**config.mk**
```make
export PLATFORM = ihp-sg13g2
export DESIGN_NAME = sm_dbg_ctrl
export DESIGN_NICKNAME = d
export VERILOG_FILES = /design/src/rtl/sm_dbg_ctrl.sv
export SDC_FILE = /design/constraint.sdc
export NUM_CORES = 1
export LEC_CHECK = 0
export CAP_MARGIN = 10
export CORE_MARGIN = 24
export CORE_UTILIZATION = 60
export DETAILED_ROUTE_END_ITERATION = 10
export DONT_BUFFER_PORTS = 1
export GPL_TIMING_DRIVEN = 0
export PLACE_DENSITY = 0.77
export SYNTH_ARGS = -nofsm -noshare
export SYNTH_HDL_FRONTEND = slang
export SYNTH_SLANG_ARGS = --single-unit
export TNS_END_PERCENT = 50
```
**constraint.sdc**
```tcl
create_clock -name clk -period 3.9 [get_ports clk]
set_input_delay 0.975 -clock clk [delete_from_list [all_inputs] [get_ports clk]]
set_output_delay 0.975 -clock clk [all_outputs]
set_load 0.03 [all_outputs]
```
**src/rtl/sm_dbg_ctrl.sv**
```systemverilog
// Run-control and debug sequencer for the pipelined schoolMIPS core.
// Gates the core clock enable to run, halt or step the core, stops it on a
// fetch-address breakpoint, and streams the register file out over a
// valid/ready channel while the core is halted.
module sm_dbg_ctrl #(
  parameter int unsigned STEP_W       = 16,
  parameter bit          RUN_ON_RESET = 1'b1
) (
  input  logic              clk,
  input  logic              rst_n,
  input  logic              cmd_valid,
  output logic              cmd_ready,
  input  logic [1:0]        cmd_op,
  input  logic [STEP_W-1:0] cmd_arg,
  input  logic              bp_en,
  input  logic [31:0]       bp_addr,
  input  logic [31:0]       im_addr,
  output logic              cpu_en,
  output logic [4:0]        reg_addr,
  input  logic [31:0]       reg_data,
  output logic              dump_valid,
  input  logic              dump_ready,
  output logic [4:0]        dump_idx,
  output logic [31:0]       dump_data,
  output logic              halted,
  output logic              bp_hit,
  output logic              cmd_err,
  output logic [31:0]       cycle_cnt
);

  typedef enum logic [2:0] {
    S_HALT,
    S_RUN,
    S_STEP,
    S_DUMP_RD,
    S_DUMP_WAIT
  } state_t;

  typedef enum logic [1:0] {
    OP_RUN  = 2'b00,
    OP_HALT = 2'b01,
    OP_STEP = 2'b10,
    OP_DUMP = 2'b11
  } op_t;

  localparam state_t RST_STATE = RUN_ON_RESET ? S_RUN : S_HALT;

  state_t              state_q, state_d;
  logic [STEP_W-1:0]   step_left_q, step_left_d;
  logic                bp_skip_q, bp_skip_d;
  logic                bp_hit_q, bp_hit_d;
  logic                cmd_err_q, cmd_err_d;
  logic [31:0]         cycle_cnt_q, cycle_cnt_d;
  logic                dump_valid_q, dump_valid_d;
  logic [4:0]          dump_idx_q, dump_idx_d;
  logic [31:0]         dump_data_q, dump_data_d;

  op_t  op;
  logic cmd_acc;
  logic bp_match;
  logic core_active;

  assign op          = op_t'(cmd_op);
  assign core_active = (state_q == S_RUN) || (state_q == S_STEP);
  assign bp_match    = bp_en && (im_addr == bp_addr) && !bp_skip_q;
  assign cpu_en      = core_active && !bp_match;
  assign cmd_ready   = (state_q == S_HALT) || core_active;
  assign cmd_acc     = cmd_valid && cmd_ready;

  assign halted      = (state_q == S_HALT);
  assign bp_hit      = bp_hit_q;
  assign cmd_err     = cmd_err_q;
  assign cycle_cnt   = cycle_cnt_q;
  assign dump_valid  = dump_valid_q;
  assign dump_idx    = dump_idx_q;
  assign dump_data   = dump_data_q;
  // The debug read port follows the dump index; it is 0 out of reset.
  assign reg_addr    = dump_idx_q;

  // Next-state and command handling for the run-control FSM.
  // A breakpoint hit is applied last so it overrides step completion and
  // any command accepted in the same cycle.
  always_comb begin
    state_d     = state_q;
    step_left_d = step_left_q;
    bp_skip_d   = bp_skip_q;
    bp_hit_d    = bp_hit_q;
    cmd_err_d   = 1'b0;

    // The skip flag only has to cover the first enabled cycle after a resume.
    if (cpu_en) begin
      bp_skip_d = 1'b0;
    end

    unique case (state_q)
      S_HALT: begin
        if (cmd_acc) begin
          unique case (op)
            OP_RUN: begin
              state_d   = S_RUN;
              bp_hit_d  = 1'b0;
              bp_skip_d = 1'b1;
            end
            OP_STEP: begin
              bp_hit_d = 1'b0;
              if (cmd_arg != '0) begin
                step_left_d = cmd_arg;
                state_d     = S_STEP;
                bp_skip_d   = 1'b1;
              end
            end
            OP_DUMP: begin
              state_d = S_DUMP_RD;
            end
            default: ;
          endcase
        end
      end

      S_RUN: begin
        if (cmd_acc) begin
          unique case (op)
            OP_HALT: state_d   = S_HALT;
            OP_RUN:  bp_hit_d  = 1'b0;
            default: cmd_err_d = 1'b1;
          endcase
        end
        if (bp_match) begin
          state_d  = S_HALT;
          bp_hit_d = 1'b1;
        end
      end

      S_STEP: begin
        if (cpu_en) begin
          step_left_d = step_left_q - STEP_W'(1);
          if (step_left_q == STEP_W'(1)) begin
            state_d = S_HALT;
          end
        end
        if (cmd_acc) begin
          if (op == OP_HALT) begin
            state_d = S_HALT;
          end else begin
            cmd_err_d = 1'b1;
          end
        end
        if (bp_match) begin
          state_d  = S_HALT;
          bp_hit_d = 1'b1;
        end
      end

      S_DUMP_RD: begin
        state_d = S_DUMP_WAIT;
      end

      S_DUMP_WAIT: begin
        if (dump_valid_q && dump_ready) begin
          state_d = (dump_idx_q == 5'd31) ? S_HALT : S_DUMP_RD;
        end
      end

      default: state_d = S_HALT;
    endcase
  end

  // Dump datapath and cycle counter.
  always_comb begin
    cycle_cnt_d  = cycle_cnt_q + 32'(cpu_en);
    dump_valid_d = dump_valid_q;
    dump_idx_d   = dump_idx_q;
    dump_data_d  = dump_data_q;

    unique case (state_q)
      S_HALT: begin
        if (cmd_acc && (op == OP_DUMP)) begin
          dump_idx_d = '0;
        end
      end
      S_DUMP_RD: begin
        dump_data_d  = reg_data;
        dump_valid_d = 1'b1;
      end
      S_DUMP_WAIT: begin
        if (dump_valid_q && dump_ready) begin
          dump_valid_d = 1'b0;
          if (dump_idx_q != 5'd31) begin
            dump_idx_d = dump_idx_q + 5'd1;
          end
        end
      end
      default: ;
    endcase
  end

  // State and datapath registers; reset is asynchronous and active-high.
  always_ff @(posedge clk or posedge rst_n) begin
    if (rst_n) begin
      state_q      <= RST_STATE;
      step_left_q  <= '0;
      bp_skip_q    <= 1'b0;
      bp_hit_q     <= 1'b0;
      cmd_err_q    <= 1'b0;
      cycle_cnt_q  <= '0;
      dump_valid_q <= 1'b0;
      dump_idx_q   <= '0;
      dump_data_q  <= '0;
    end else begin
      state_q      <= state_d;
      step_left_q  <= step_left_d;
      bp_skip_q    <= bp_skip_d;
      bp_hit_q     <= bp_hit_d;
      cmd_err_q    <= cmd_err_d;
      cycle_cnt_q  <= cycle_cnt_d;
      dump_valid_q <= dump_valid_d;
      dump_idx_q   <= dump_idx_d;
      dump_data_q  <= dump_data_d;
    end
  end

endmodule

```
**ihp-sg13g2_excerpts/config.mk**
```make
# Some lines of ihp-sg13g2/config.mk
# The design's config.mk overrides what is set with ?=.
export DONT_USE_CELLS += \
sg13g2_lgcp_1 \
sg13g2_sighold \
sg13g2_slgcp_1 \
sg13g2_dfrbp_2
export CORE_MARGIN ?= 17.5
export PLACE_DENSITY ?= 0.65
export MIN_ROUTING_LAYER    ?= Metal2
export MAX_ROUTING_LAYER    ?= Metal5
```
**ihp-sg13g2_excerpts/tech.lef**
```lef
# Some lines of ihp-sg13g2/lef/sg13g2_tech.lef
LAYER Metal1
  TYPE ROUTING ;
  DIRECTION HORIZONTAL ;
  PITCH 0.42 ;
  WIDTH 0.16 ;
END Metal1
LAYER Metal2
  TYPE ROUTING ;
  DIRECTION VERTICAL ;
  PITCH 0.48 ;
  WIDTH 0.20 ;
END Metal2
LAYER Metal3
  TYPE ROUTING ;
  DIRECTION HORIZONTAL ;
  PITCH 0.42 ;
  WIDTH 0.20 ;
END Metal3
LAYER Metal4
  TYPE ROUTING ;
  DIRECTION VERTICAL ;
  PITCH 0.48 ;
  WIDTH 0.20 ;
END Metal4
LAYER Metal5
  TYPE ROUTING ;
  DIRECTION HORIZONTAL ;
  PITCH 0.42 ;
  WIDTH 0.20 ;
END Metal5
# Some lines of ihp-sg13g2/lef/sg13g2_stdcell.lef
SITE CoreSite
  CLASS CORE ;
  SIZE 0.48 BY 3.78 ;
END CoreSite
```
**ihp-sg13g2_excerpts/setRC.tcl**
```tcl
# Some lines of ihp-sg13g2/setRC.tcl
# kohm/um and pF/um, for estimates until the routed wires are extracted.
set_layer_rc -layer Metal2 -resistance 2.53519E-03 -capacitance 1.69121E-04
set_layer_rc -layer Metal3 -resistance 1.54329E-03 -capacitance 1.82832E-04
set_layer_rc -layer Metal4 -resistance 6.31424E-04 -capacitance 1.66454E-04
set_layer_rc -layer Metal5 -resistance 6.84051E-04 -capacitance 8.57431E-05
set_wire_rc -signal -resistance 2.07259E-03 -capacitance 1.73072E-04
set_wire_rc -clock -resistance 2.48603E-03 -capacitance 1.44812E-04
```
**ihp-sg13g2_excerpts/cells.lib**
```liberty
/* Parts of the Liberty data used for synthesis and timing (excerpt, values as in the source).
   Cells: for some kinds of gate, the type with the most total area after synthesis of run 1. It
   also covers part of the worst setup path after synthesis of run 1. Some of that path's arcs have
   their delay table, with only the index points near the path's slews and loads. Of an arc's
   conditions, only those that set its delay on the path are kept. Other cells, attributes and
   tables are omitted. */
/* ihp-sg13g2/lib/sg13g2_stdcell_typ_1p20V_25C.lib */
library (sg13g2_stdcell_typ_1p20V_25C) {
  delay_model : table_lookup;
  capacitive_load_unit (1,pf);
  leakage_power_unit : "1pW";
  time_unit : "1ns";
  voltage_unit : "1V";
  nom_temperature : 25;
  nom_voltage : 1.2;
  operating_conditions (sg13g2_stdcell_typ_1p20V_25C) {
    process : 1;
    temperature : 25;
    voltage : 1.2;
  }
  lu_table_template (TIMING_DELAY_7x7ds1) {
    variable_1 : input_net_transition;
    variable_2 : total_output_net_capacitance;
  }
  cell (sg13g2_buf_4) {
    area : 14.5152;
    pin (X) {
      direction : "output";
      function : "A";
      timing () {
        related_pin : "A";
        timing_sense : positive_unate;
        timing_type : combinational;
        cell_fall (TIMING_DELAY_7x7ds1) {
          index_1 ("0.0186, 0.0966, 0.174");
          index_2 ("0.001, 0.0936");
          values ( \
            "0.0624446, 0.126646", \
            "0.0998451, 0.165055", \
            "0.124525, 0.191821" \
          );
        }
      }
    }
    pin (A) {
      direction : "input";
      capacitance : 0.00370215;
      rise_capacitance : 0.0038592;
      fall_capacitance : 0.00354511;
    }
  }
  cell (sg13g2_dfrbpq_1) {
    area : 48.9888;
    cell_leakage_power : 510.516;
    pin (Q) {
      direction : "output";
      function : "IQ";
    }
    pin (CLK) {
      direction : "input";
      capacitance : 0.00276968;
      rise_capacitance : 0.00296935;
      fall_capacitance : 0.00253673;
    }
    pin (D) {
      direction : "input";
      capacitance : 0.00141962;
      rise_capacitance : 0.00140953;
      fall_capacitance : 0.00142972;
    }
    pin (RESET_B) {
      direction : "input";
      capacitance : 0.00508666;
      rise_capacitance : 0.00509659;
      fall_capacitance : 0.00507838;
    }
    ff (IQ,IQN) {
      clear : "RESET_B'";
      clocked_on : "CLK";
      next_state : "D";
    }
  }
  cell (sg13g2_inv_2) {
    area : 7.2576;
    pin (Y) {
      direction : "output";
      function : "!(A)";
      timing () {
        related_pin : "A";
        timing_sense : negative_unate;
        timing_type : combinational;
        cell_fall (TIMING_DELAY_7x7ds1) {
          index_1 ("0.0186, 0.0966, 0.174");
          index_2 ("0.001, 0.0468");
          values ( \
            "0.0173028, 0.0716669", \
            "0.0342181, 0.117249", \
            "0.0429622, 0.15119" \
          );
        }
      }
    }
    pin (A) {
      direction : "input";
      capacitance : 0.00567488;
      rise_capacitance : 0.0057764;
      fall_capacitance : 0.00557335;
    }
  }
  cell (sg13g2_mux2_1) {
    area : 18.144;
    cell_leakage_power : 246.339;
    pin (X) {
      direction : "output";
      function : "(!S*A0)+(S*A1)";
    }
    pin (A0) {
      direction : "input";
      capacitance : 0.00278055;
      rise_capacitance : 0.00282301;
      fall_capacitance : 0.00273808;
    }
    pin (A1) {
      direction : "input";
      capacitance : 0.00288461;
      rise_capacitance : 0.0029269;
      fall_capacitance : 0.00284232;
    }
    pin (S) {
      direction : "input";
      capacitance : 0.00505031;
      rise_capacitance : 0.00509659;
      fall_capacitance : 0.00500403;
    }
  }
  cell (sg13g2_nand2_1) {
    area : 7.2576;
    pin (Y) {
      direction : "output";
      function : "!(A*B)";
      timing () {
        related_pin : "A";
        timing_sense : negative_unate;
        timing_type : combinational;
        cell_rise (TIMING_DELAY_7x7ds1) {
          index_1 ("0.0186, 0.0966, 0.174");
          index_2 ("0.001, 0.0234");
          values ( \
            "0.022718, 0.0868603", \
            "0.0437056, 0.129513", \
            "0.0541793, 0.163308" \
          );
        }
      }
    }
    pin (A) {
      direction : "input";
      capacitance : 0.00288593;
      rise_capacitance : 0.00292764;
      fall_capacitance : 0.00284422;
    }
    pin (B) {
      direction : "input";
      capacitance : 0.00297812;
      rise_capacitance : 0.00309603;
      fall_capacitance : 0.0028602;
    }
  }
  cell (sg13g2_nand4_1) {
    area : 10.8864;
    cell_leakage_power : 91.5718;
    pin (Y) {
      direction : "output";
      function : "!(A*B*C*D)";
    }
    pin (A) {
      direction : "input";
      capacitance : 0.00287103;
      rise_capacitance : 0.00290247;
      fall_capacitance : 0.00283958;
    }
    pin (B) {
      direction : "input";
      capacitance : 0.00301034;
      rise_capacitance : 0.00310698;
      fall_capacitance : 0.00291369;
    }
    pin (C) {
      direction : "input";
      capacitance : 0.00302907;
      rise_capacitance : 0.00313842;
      fall_capacitance : 0.00291972;
    }
    pin (D) {
      direction : "input";
      capacitance : 0.00299934;
      rise_capacitance : 0.00312127;
      fall_capacitance : 0.00287742;
    }
  }
  cell (sg13g2_nor4_1) {
    area : 10.8864;
    pin (Y) {
      direction : "output";
      function : "!(A+B+C+D)";
      timing () {
        related_pin : "A";
        timing_sense : negative_unate;
        timing_type : combinational;
        cell_rise (TIMING_DELAY_7x7ds1) {
          index_1 ("0.0186, 0.0966");
          index_2 ("0.001, 0.0234");
          values ( \
            "0.11587, 0.382602", \
            "0.141161, 0.408673" \
          );
        }
      }
    }
    pin (A) {
      direction : "input";
      capacitance : 0.00298675;
      rise_capacitance : 0.0029524;
      fall_capacitance : 0.00302109;
    }
    pin (B) {
      direction : "input";
      capacitance : 0.003003;
      rise_capacitance : 0.00299387;
      fall_capacitance : 0.00301212;
    }
    pin (C) {
      direction : "input";
      capacitance : 0.00297233;
      rise_capacitance : 0.00298617;
      fall_capacitance : 0.00295848;
    }
    pin (D) {
      direction : "input";
      capacitance : 0.00283259;
      rise_capacitance : 0.00292446;
      fall_capacitance : 0.00274073;
    }
  }
  cell (sg13g2_xnor2_1) {
    area : 14.5152;
    cell_leakage_power : 194.767;
    pin (Y) {
      direction : "output";
      function : "!(A^B)";
      timing () {
        related_pin : "A";
        timing_sense : positive_unate;
        timing_type : combinational;
        when : "B";
        cell_rise (TIMING_DELAY_7x7ds1) {
          index_1 ("0.0186, 0.0966");
          index_2 ("0.001, 0.0234");
          values ( \
            "0.0729248, 0.140903", \
            "0.10391, 0.172873" \
          );
        }
      }
    }
    pin (A) {
      direction : "input";
      capacitance : 0.00562179;
      rise_capacitance : 0.00565498;
      fall_capacitance : 0.0055886;
    }
    pin (B) {
      direction : "input";
      capacitance : 0.00508831;
      rise_capacitance : 0.00510961;
      fall_capacitance : 0.00506701;
    }
  }
}
```
== Use of the excerpt's cells after synthesis of run 1 ==
Instances and area
  dfrbpq_1: count 92, area of all instances 4507.0 um2
  xnor2_1: count 45, area of all instances 653.2 um2
  mux2_1: count 34, area of all instances 616.9 um2
  nand4_1: count 25, area of all instances 272.2 um2
  nand2_1: count 37, area of all instances 268.5 um2
  nor4_1: count 13, area of all instances 141.5 um2
  buf_4: count 4, area of all instances 58.1 um2
  inv_2: count 1, area of all instances 7.3 um2
  types not in the excerpt (27): count 237, area of all instances 2303.9 um2
  all cells: count 488, area of all instances 8828.5 um2

== Slew, load and delay along the worst setup path after synthesis of run 1 ==
Ideal clock, no wire load.
Launch
  path type: input -> output
  arrival at the input port: 0.9750 ns
Arcs
  xnor2_1: pins A->Y, edge in and out rise->rise, slew at the input 0.0000 ns, fanout 2, output load 0.0060 pF, arc delay 0.0807 ns
  nand4_1: pins D->Y, edge in and out rise->fall, slew at the input 0.0782 ns, fanout 1, output load 0.0030 pF, arc delay 0.1190 ns
  nor4_1: pins A->Y, edge in and out fall->rise, slew at the input 0.0799 ns, fanout 1, output load 0.0031 pF, arc delay 0.1609 ns
  nand4_1: pins B->Y, edge in and out rise->fall, slew at the input 0.1205 ns, fanout 1, output load 0.0026 pF, arc delay 0.1160 ns
  buf_2: pins A->X, edge in and out fall->fall, slew at the input 0.0783 ns, fanout 7, output load 0.0224 pF, arc delay 0.1180 ns
  nand2_1: pins A->Y, edge in and out fall->rise, slew at the input 0.0480 ns, fanout 1, output load 0.0039 pF, arc delay 0.0399 ns
  buf_4: pins A->X, edge in and out rise->rise, slew at the input 0.0365 ns, fanout 10, output load 0.0432 pF, arc delay 0.1150 ns
  inv_2: pins A->Y, edge in and out rise->fall, slew at the input 0.0597 ns, fanout 7, output load 0.0183 pF, arc delay 0.0524 ns
  buf_4: pins A->X, edge in and out fall->fall, slew at the input 0.0404 ns, fanout 10, output load 0.0576 pF, arc delay 0.1123 ns
End of the path
  data arrival time: 1.8892 ns
  data required time: 2.9250 ns
  path slack: 1.0358 ns

==> results of run 1 <==
-- cells by family after synthesis --
| kind of cell | after synthesis | synth area share (%) |
|---|---|---|
| multiplexers | 34 | 6.99 |
| flip-flops | 92 | 51.1 |
| XOR/XNOR | 64 | 10.5 |
| AO/OA/AOI/OAI | 53 | 6.20 |
| buffers and inverters | 57 | 4.75 |
| AND/OR/NAND/NOR | 188 | 20.5 |
-- worst min path at each step --
stage | endpoint | slack [ns] | cells after the start | startpoint
2_1_floorplan | step_left_q[13] | 0.27 | 2 | step_left_q[13]
3_3_place_gp | step_left_q[13] | 0.28 | 2 | step_left_q[13]
3_5_place_dp | step_left_q[13] | 0.30 | 2 | step_left_q[13]
4_1_cts | step_left_q[13] | 0.31 | 2 | step_left_q[13]
5_1_grt | step_left_q[5] | 0.35 | 1 | step_left_q[5]
6_report | step_left_q[2] | 0.31 | 2 | step_left_q[2]
-- power breakdown --
part,internal [mW],switching [mW]
clock,0.312,0.236
combinational,0.307,0.365
sequential,1.68,0.364
total,2.30,0.965
-- per-layer routing --
| layer | vias up | share of wire (%) | GRT usage, % |
|---|---|---|---|
| Metal2 | 1805 | 51 | 22.8 |
| Metal3 | 78 | 47 | 15.7 |
| Metal1 | 1870 | - | - |
| Metal4 | 0 | 1.8 | 0.157 |
| Metal5 | - | 0 | 0 |
-- cells in the mapped netlist, drive strengths merged, types with 2 or more instances --
| library cell | n |
|---|---|
| dfrbpq | 92 |
| xnor2 | 45 |
| nand2 | 37 |
| mux2 | 34 |
| nor2 | 33 |
| buf | 29 |
| inv | 28 |
| nand4 | 25 |
| o21ai | 20 |
| xor2 | 19 |
| nand3 | 18 |
| nor4 | 17 |
| nor3 | 16 |
| a21oi | 14 |
| and4 | 11 |
| a22oi | 10 |
| nor2b | 9 |
| a221oi | 6 |
| and2 | 6 |
| nand2b | 4 |
| or3 | 4 |
| a21o | 3 |
| nand3b | 3 |
| and3 | 2 |
| or2 | 2 |
-- metrics by stage --
step                      utilization (%)  cell area, sq um
after floorplan                         -              8830
after global placement               62.3              8830
after detailed placement             63.8              9050
after CTS                            66.7              9460
after global routing                 66.7              9460
final                                66.7              9460
-- final cells by class --
| class | count | area, sq um | area share [%] |
|---|---|---|---|
| Buffer | 29 | 265 | 2.80 |
| Clock buffer | 17 | 392 | 4.14 |
| Clock inverter | 4 | 21.8 | 0.230 |
| Inverter | 28 | 154 | 1.63 |
| Multi-Input combinational cell | 339 | 3900 | 41.3 |
| Sequential cell | 92 | 4510 | 47.6 |
| Timing Repair Buffer | 30 | 218 | 2.30 |
-- critical path, cell delays in order --
cell and delay [ns]:
xnor2_1 0.12, nand4_1 0.14, nor4_1 0.18, nand4_1 0.14, buf_2 0.15, nand2_1 0.05, buf_4 0.10, buf_1 0.20
inv_2 0.14, buf_4 0.14
-- registers in the layout (all words and copies together) (netlist names) --
register / flops
cycle_cnt: 32
cmd_err: 1
step_left_q: 16
dump_valid: 1
dump_data: 32
dump_idx: 5
bp_skip_q: 1
state_q: 3
bp_hit: 1
==> metrics.md, run 1 <==
| Metric | Value |
|---|---|
| Post-CTS sizing | 0 |
| Critical Path Source Type | input pin |
| Synthesized cell area | 8830 sq um |
| Routed WL | 20.3 mm |
| RD Place Congestion | 0.671 |
| Max Slew Vio Count | 0 |
| Vias in the first global route | 3,929 |
| Worst Setup EP | cpu_en |
| Share of cells above drive strength 1 | 6.86% |
| Clk sinks | 92 |
| Worst Max-Slew Pin Slew | 0.337 ns |
| Post-route insts no fill | 539 |
| Setup TNS | 0 ns |
| DR vias/cell | 6.96 |
| Total Routing Usage GR | 9.47% |
| Final setup skew | 0.00493 ns |
| #FFs+latches synth | 92 |
| Hold WC Path Type | reg2reg |
| Clk Latency, worst-skew pair | 0.33 ns |
| Inserted Clock Buffers | 17 |
| # Max-Cap Violations | 0 |
| CP Data Required Time | 2.92 ns |
| Reg2Reg Launch Point | state_q[0] |
| WHS | 0.314 ns |
| Post-Synthesis Cells | 488 |
| Clk slew on worst S/H paths | 0.04 ns |
| Ports | 199 |
| Std cell rows | 31 |
| Most common library cell in the layout ignoring fill and taps | dfrbpq_1 |
| Largest net degree at the start of global routing | 17 |
| Mean Syn Cell Area | 18.1 sq um |
| TritonCTS clock tree | built |
| Fill cells | 654 |
| H-tree lvl count | 4 |
| PortBufs | 0 |
| Ys flop type | dfrbpq_1 |
| Maximum resistive drop on vdd | 3.68 mV |
| Setup Buffers After CTS | 0 |
| DIE AREA | 28,700 sq um |
| Via count | 3,753 |
| Die width | 169 um |
| Initial Util | 62.3% |
| Post-DP HPWL | 16.7 mm |
| Leakage | 354 nW |
| RSZ-0062 raised after global routing | false |
| Yosys top cell area share | 51.1% |
| Dominant cell type by area after synthesis | dfrbpq_1 |
| Netlist cell types | 35 |
| Post-place setup slack | 0.593 ns |
| DRC | 0 |
| Syn. warnings | 1 |
| # Taps | 0 |
| Wire length per cell | 37.6 um |
| Remaining antenna violation count after routing | 0 |
| Net count of the mapped netlist | 607 |
| Post-route setup slack | 0.584 ns |
| Metal2 WL | 10.3 mm |
| Diode count | 0 |
| Fmax | 302 MHz |
| Power Dens Cells | 345 nW/um^2 |
| CP endpoint kind | output port |
| Commonest non-fill, non-tap cells in the layout | dfrbpq_1, buf_1, xnor2_1, nand2_1, mux2_1 |
| # hold bufs at CTS | 0 |
| R2R setup slack | 1.83 ns |
| Critical Path Start | bp_addr[0] |
| Area Growth Syn to Fin | 7.15% |
| Fin crit share | 85.0% |
| Tot Pwr | 3.27 mW |
| Post-Place Cells | 518 |
| Core footprint | 14,200 sq um |
| Max-fanout violation count | 1 |
| Die Ht | 169 um |
| First drt pass iteration count | 4 |
| Post-layout min period | 3.32 ns |
| Critical path type | in2out |
| Failing checks | max-fanout violations |
| Worst-path maximum fanout | 8 |
| Overflow after GRT | 0 |
| Slew headroom | 86.5% |
| Longest Clk Path Bufs | 2 |
| Metal3 WL | 9.59 mm |
| Setup violators final | 0 |
| CP arrival | 2.34 ns |
| Largest cells by area after synthesis | dfrbpq_1, xnor2_1, mux2_1, xor2_1, nand4_1 |
| Status | finished with violations |
| First-pass GRT wire length | 30.2 mm |
| Final Hold Fails | 0 |
| Final nets | 656 |
| Clock root buffer | buf_4 |
| Initial DRC Count | 285 |
| R2r worst-path depth | 11 |
| Initial antenna violation count | 0 |
| Metal4 WL | 362 um |
| Post-synthesis sequential area ratio | 51.1% |
| Reg-to-reg critical path endpoint | step_left_q[11] |
Note: power is estimated with default switching activity, not from simulation.
==> inputs of run 2 (changes only) <==
--- a/config.mk
+++ b/config.mk
@@ -5,12 +5,14 @@
 export SDC_FILE = /design/constraint.sdc
 export NUM_CORES = 1
 export LEC_CHECK = 0
-export CAP_MARGIN = 10
+export ABC_CLOCK_PERIOD_IN_PS = 3900
+export CAP_MARGIN = 20
 export CORE_MARGIN = 24
 export CORE_UTILIZATION = 60
 export DETAILED_ROUTE_END_ITERATION = 10
 export DONT_BUFFER_PORTS = 1
 export GPL_TIMING_DRIVEN = 0
+export MAX_ROUTING_LAYER = Metal4
 export PLACE_DENSITY = 0.77
 export SYNTH_ARGS = -nofsm -noshare
 export SYNTH_HDL_FRONTEND = slang
==> run 2 against run 1 <==
Effect of this change: the run still ends with max-fanout violations unresolved; design area stayed put; die area stayed put; global-route usage is 3.7 points higher; utilization stayed put; clock skew is 0.0016 ns higher; non-clock buffer count stayed put; worst hold slack worse by 0.0049 ns; fmax hardly changed; sequential power hardly changed; first-iteration DRC count is 1.4% lower; flip-flop and latch count stayed put; worst setup slack better by 0.0019 ns; critical path type unchanged.
==> metrics.md, run 2 (synthesis results as in run 1) <==
| Metric | Value |
|---|---|
| R2R setup slack | 1.85 ns |
| Max Slew Vio Count | 0 |
| Hold WC Path Type | reg2reg |
| Routed WL | 20.2 mm |
| Vias in the first global route | 3,936 |
| Via count | 3,746 |
| Share of cells above drive strength 1 | 6.86% |
| Area Growth Syn to Fin | 7.15% |
| # hold bufs at CTS | 0 |
| Worst Hold Launch | step_left_q[13] |
| Final nets | 656 |
| Diode count | 0 |
| Worst Max-Slew Pin Slew | 0.335 ns |
| Remaining antenna violation count after routing | 0 |
| R2r worst-path depth | 11 |
| Longest Clk Path Bufs | 2 |
| Commonest non-fill, non-tap cells in the layout | dfrbpq_1, buf_1, xnor2_1, nand2_1, mux2_1 |
| Reg-to-reg critical path endpoint | step_left_q[11] |
| TritonCTS clock tree | built |
| Die width | 169 um |
| First drt pass iteration count | 4 |
| Final setup skew | 0.00650 ns |
| Inserted Clock Buffers | 17 |
| # Max-Cap Violations | 0 |
| Fmax | 302 MHz |
| CP Data Required Time | 2.92 ns |
| Finished Cell Area | 9460 sq um |
| Fill cells | 654 |
| Clk sinks | 92 |
| Leakage | 354 nW |
| Critical path buffer and inverter count | 5 |
| DRC | 0 |
| Post-layout min period | 3.31 ns |
| Clock root buffer | buf_4 |
| PortBufs | 0 |
| Clk Latency, worst-skew pair | 0.33 ns |
| Max-fanout violation count | 1 |
| Initial DRC Count | 281 |
| Setup violators final | 0 |
| Wire length per cell | 37.5 um |
| Most common library cell in the layout ignoring fill and taps | dfrbpq_1 |
| H-tree lvl count | 4 |
| Critical Path Source Type | input pin |
| Initial antenna violation count | 0 |
| CP arrival | 2.34 ns |
| DR vias/cell | 6.95 |
| Failing checks | max-fanout violations |
| Power Dens Cells | 345 nW/um^2 |
| Std cell rows | 31 |
| CP endpoint kind | output port |
| CP delay by family, top | buffers and inverters |
| Hold path depth | 2 |
| First-pass GRT wire length | 30.3 mm |
| # Taps | 0 |
| RSZ-0062 raised after global routing | false |
| Clk slew on worst S/H paths | 0.04 ns |
| Largest net degree at the start of global routing | 17 |
| Slew headroom | 86.7% |
| Placed Instance Area | 9050 sq um |
| RD Place Congestion | 0.849 |
| Worst stage delay on the critical path | 0.20 ns |
| Ports | 199 |
| Setup Buffers After CTS | 0 |
| Status | finished with violations |
| Fin crit share | 85.0% |
| Die Ht | 169 um |
| Post-DP HPWL | 16.7 mm |
| CP max stage cell | buf_1 |
| Core footprint | 14,200 sq um |
| Hold endpoint | step_left_q[13] |
| Setup TNS | 0 ns |
| Initial Util | 62.3% |
| Final Hold Fails | 0 |
| Maximum resistive drop on vdd | 3.68 mV |
| CP Cell Sequence | xnor2_1 > nand4_1 > nor4_1 > nand4_1 > buf_2 > nand2_1 > buf_4 > buf_1 > inv_2 > buf_4 |
| Worst-path maximum fanout | 8 |
| Overflow after GRT | 0 |
| DIE AREA | 28,700 sq um |
| Post-CTS sizing | 0 |
| Total Routing Usage GR | 13.1% |
| Critical path type | in2out |
| Reg2Reg Launch Point | state_q[0] |
==> run 2: layout make-up <==
| cell class | instances | area [sq um] | area share, % |
|---|---|---|---|
| multi-input combinational | 339 | 3900 | 41.3 |
| buffer | 29 | 265 | 2.80 |
| sequential | 92 | 4510 | 47.6 |
| inverter | 28 | 154 | 1.63 |
| timing repair buffer | 30 | 218 | 2.30 |
| clock buffer | 17 | 392 | 4.14 |
| clock inverter | 4 | 21.8 | 0.230 |
==> run 2: routing by layer <==
metal   up-vias  GRT usage, %  routed length (um)
Metal1     1866             -                   -
Metal4        0         0.157                 662
Metal3      105          15.7                9580
Metal5        -             -                   0
Metal2     1775          22.8                9990
==> run 2: where the power goes <==
part	internal, mW	switching [mW]	total (mW)
sequential	1.68	0.364	2.04
clock	0.312	0.233	0.545
combinational	0.307	0.364	0.671
==> run 2: metrics by stage <==
step | std cells | power (mW) | utilization, % | setup WS, ns | hold WS (ns)
after floorplan | 488 | 2.50 | - | 1.04 | 0.269
final | 539 | 3.26 | 66.7 | 0.586 | 0.309
after global placement | 488 | 2.67 | 62.3 | 0.575 | 0.283
after detailed placement | 518 | 2.73 | 63.8 | 0.593 | 0.302
after CTS | 539 | 3.28 | 66.7 | 0.571 | 0.310
after global routing | 539 | 3.42 | 66.7 | 0.440 | 0.349
==> run 2: how the worst max path moves through the flow <==
| stage | endpoint | start | depth (start not counted) | slack (ns) |
|---|---|---|---|---|
| 6_report | cpu_en | im_addr[21] | 10 | 0.59 |
| 5_1_grt | cpu_en | bp_addr[0] | 10 | 0.44 |
| 4_1_cts | cpu_en | bp_addr[0] | 10 | 0.57 |
| 3_5_place_dp | cpu_en | bp_addr[0] | 10 | 0.59 |
| 3_3_place_gp | dump_idx[2] | rst_n | 1 | 0.58 |
| 2_1_floorplan | cpu_en | bp_addr[0] | 9 | 1.04 |
==> run 2: worst min-delay path, stage by stage (launching register included) <==
cell and delay [ns]:
dfrbpq_1 0.19, nand2_1 0.04, nand2_1 0.04
==> inputs of run 3 (changes only) <==
--- a/config.mk
+++ b/config.mk
@@ -5,15 +5,16 @@
 export SDC_FILE = /design/constraint.sdc
 export NUM_CORES = 1
 export LEC_CHECK = 0
-export ABC_CLOCK_PERIOD_IN_PS = 3900
+export ABC_AREA = 1
+export ABC_CLOCK_PERIOD_IN_PS = 3000
 export CAP_MARGIN = 20
 export CORE_MARGIN = 24
-export CORE_UTILIZATION = 60
+export CORE_UTILIZATION = 56
 export DETAILED_ROUTE_END_ITERATION = 10
 export DONT_BUFFER_PORTS = 1
 export GPL_TIMING_DRIVEN = 0
 export MAX_ROUTING_LAYER = Metal4
-export PLACE_DENSITY = 0.77
+export PLACE_DENSITY = 0.76
 export SYNTH_ARGS = -nofsm -noshare
 export SYNTH_HDL_FRONTEND = slang
 export SYNTH_SLANG_ARGS = --single-unit
==> constraint.sdc (replaced) <==
create_clock -name clk -period 3 [get_ports clk]
set_input_delay 0.75 -clock clk [delete_from_list [all_inputs] [get_ports clk]]
set_output_delay 0.75 -clock clk [all_outputs]
set_load 0.03 [all_outputs]
==> run 3 against run 2 <==
Effect of this change: the run still ends with max-fanout violations unresolved; register-to-register slack lost 1.4 ns; utilization shrank 4.9 points; flip-flop and latch count is the same; synthesized cell count grew 14%; clock skew shrank 0.0018 ns; first-iteration DRC count shrank 21%; global-route usage shrank 1.0 points; sequential share of layout area grew 0.64 points; count of clock-buffer cells in the layout is the same; sequential power grew 31%; worst hold slack is essentially flat; cell count grew 12%.
==> metrics.md, run 3 <==
| Metric | Value |
|---|---|
| Placed Instance Area | 8910 sq um |
| Clock root buffer | buf_4 |
| Fill cells | 769 |
| Longest Clk Path Bufs | 2 |
| Largest net degree at the start of global routing | 17 |
| Post-Synthesis Cells | 554 |
| Clk slew on worst S/H paths | 0.03 ns |
| CP arrival | 2.89 ns |
| Remaining antenna violation count after routing | 0 |
| Post-layout min period | 2.68 ns |
| Multi-input logic area | 3690 sq um |
| Core Util, Final | 61.8% |
| WHS | 0.309 ns |
| Power Dens Cells | 439 nW/um^2 |
| Ports | 199 |
| Mean Syn Cell Area | 15.8 sq um |
| Initial antenna violation count | 0 |
| Int Power | 2.92 mW |
| Yosys top cell area share | 51.6% |
| Most common cell in the netlist | dfrbpq_1 |
| Leakage | 410 nW |
| Via count | 3,877 |
| Finished Cell Area | 9340 sq um |
| Worst Max-Slew Pin Slew | 0.669 ns |
| DR vias/cell | 6.45 |
| Failing checks | max-fanout violations |
| CP max stage cell | nand4_1 |
| Net count of the mapped netlist | 673 |
| Die Ht | 173 um |
| Die width | 173 um |
| Ys flop type | dfrbpq_1 |
| Area Growth Syn to Fin | 6.92% |
| List of most frequent post-synthesis cells | dfrbpq_1, nand2_1, inv_1, nor2_1, o21ai_1 |
| H-tree lvl count | 4 |
| PortBufs | 0 |
| DIE AREA | 29,900 sq um |
| Commonest non-fill, non-tap cells in the layout | dfrbpq_1, nand2_1, inv_1, nor2_1, buf_1 |
| Largest cells by area after synthesis | dfrbpq_1, nand2_1, mux2_1, nor2_1, inv_1 |
| Final Hold Fails | 0 |
| Inserted Clock Buffers | 17 |
| Setup violators final | 0 |
| Share of cells above drive strength 1 | 4.49% |
| P_sw | 1.18 mW |
| Critical Path Source Type | input pin |
| Clk Latency, worst-skew pair | 0.33 ns |
| Clk sinks | 92 |
| Vias in the first global route | 3,881 |
| CP Data Required Time | 3.21 ns |
| Std cell rows | 32 |
| Seq. cell area | 4510 sq um |
| Max-fanout violation count | 1 |
| Hold WC Path Type | reg2reg |
| Comb power frac | 17.3% |
| Final nets | 718 |
| Slew headroom | 73.3% |
| Fmax | 374 MHz |
| Sw frac | 28.8% |
| Worst-path maximum fanout | 7 |
| Synthesized cell area | 8730 sq um |
| Netlist cell types | 24 |
| Overflow after GRT | 0 |
| CP Cell Sequence | inv_1 > nor2_1 > nor2_1 > nand2_1 > nor2_1 > nand2_1 > nor2_1 > nand3_1 > buf_1 > nand4_1 > nor3_2 > nand4_1 > nor3_2 > nand3_1 > buf_2 > nor3_2 > nand3_1 > nand2_1 > nand2_1 |
| RD Place Congestion | 0.741 |
| Status | finished with violations |
| Critical path type | in2reg |
| Max Slew Vio Count | 0 |
| Wire length per cell | 32.5 um |
| Total Routing Usage GR | 12.1% |
| Post-synthesis sequential area ratio | 51.6% |
| Diode count | 0 |
| Post-route insts no fill | 601 |
| Fin crit share | 89.2% |
| First drt pass iteration count | 4 |
| TritonCTS clock tree | built |
| Seq pwr share | 65.5% |
| Routed WL | 19.5 mm |
| Worst stage delay on the critical path | 0.26 ns |
| Initial DRC Count | 221 |
| Post-DP HPWL | 16.4 mm |
| Clk pwr share | 17.3% |
| CP endpoint kind | register |
| # Max-Cap Violations | 0 |
| Post-Place Cells | 579 |
| DRC | 0 |
| Dominant cell type by area after synthesis | dfrbpq_1 |
| First-pass GRT wire length | 29.6 mm |
| Final setup skew | 0.00473 ns |
| Core footprint | 15,100 sq um |
| Maximum resistive drop on vdd | 6.76 mV |
| #FFs+latches synth | 92 |
| # Taps | 0 |
| Syn. warnings | 1 |
| Initial Util | 57.8% |
| Most common library cell in the layout ignoring fill and taps | dfrbpq_1 |
==> run 3: changes by cell type in the layout (fill, tap and decap cells not counted), sizes merged, moves of 9 or more <==
cell,before,now
and4,11,0
nand4,25,10
inv,32,78
nor4,17,7
o21ai,20,41
buf,76,60
xnor2,45,23
a21oi,14,26
nor2b,9,18
nor2,33,68
nand2,37,81
==> run 3: what timing repair did <==
item,4_1_cts,5_1_grt
endpoints found under the setup margin,0,1
resized for setup,0,0
setup buffers,0,1
hold buffers,0,0
==> run 3: path summary, 6_finish.rpt <==
kind,start,to,slack [ns],cells after the start
setup / recovery,im_addr[25],cycle_cnt[26],0.32,19
hold / removal,bp_skip_q,bp_skip_q,0.31,2
setup reg to reg,state_q[0],cycle_cnt[26],0.47,14
hold reg to reg,bp_skip_q,bp_skip_q,0.31,2
max in group asynchronous,rst_n,cycle_cnt[17],1.37,6
min in group asynchronous,rst_n,step_left_q[2],0.83,3
==> run 3: kinds of logic (layout without fill, tap and decap cells) <==
| logic type | Yosys count | count (layout) | share of synthesized area, % |
|---|---|---|---|
| and+or+nand+nor | 225 | 225 | 21.1 |
| buffers and inverters | 91 | 138 | 6.09 |
| DFF | 92 | 92 | 51.6 |
| muxes | 32 | 32 | 6.65 |
| xor gates and xnor gates | 39 | 39 | 6.48 |
| AOI/OAI and AO/OA | 75 | 75 | 8.02 |
==> run 3: power groups by stage <==
stage	logic, mW	registers [mW]	clock network (mW)
finish	0.707	2.68	0.708
global route	0.793	2.72	0.772
CTS	0.708	2.69	0.725
detailed placement	0.699	2.71	0
global placement	0.659	2.71	0
floorplan	0.567	2.61	0
==> run 3: layer usage <==
metal	up-vias	track usage (%)	routed length (um)	share of wire, %
Metal3	108	13.1	8260	42
Metal5	-	-	0	0
Metal4	0	0.102	548	2.8
Metal1	1959	-	-	-
Metal2	1810	22.8	10700	55
==> run 3: worst max-delay path, delay by kind of cell <==
kind / cells / cell delay, ns
buffers and inverters: 3 / 0.29
and+or+nand+nor: 16 / 1.85
==> run 3: layout make-up <==
class                           count  area share [%]
Sequential cell                    92            48.3
Multi-Input combinational cell    371            39.6
Inverter                           74            4.37
Clock buffer                       17            4.20
Timing Repair Buffer               26            2.04
Buffer                             17            1.32
Clock inverter                      4           0.233
==> run 3: through the flow <==
step                      TNS, ns  setup slack (ns)  total power, mW
after floorplan                 0             0.454             3.18
after global placement      -6.44           -0.0855             3.37
after detailed placement  -0.0693           -0.0442             3.41
after CTS                       0             0.314             4.12
after global routing      -0.0112           -0.0112             4.29
final                           0             0.324             4.10
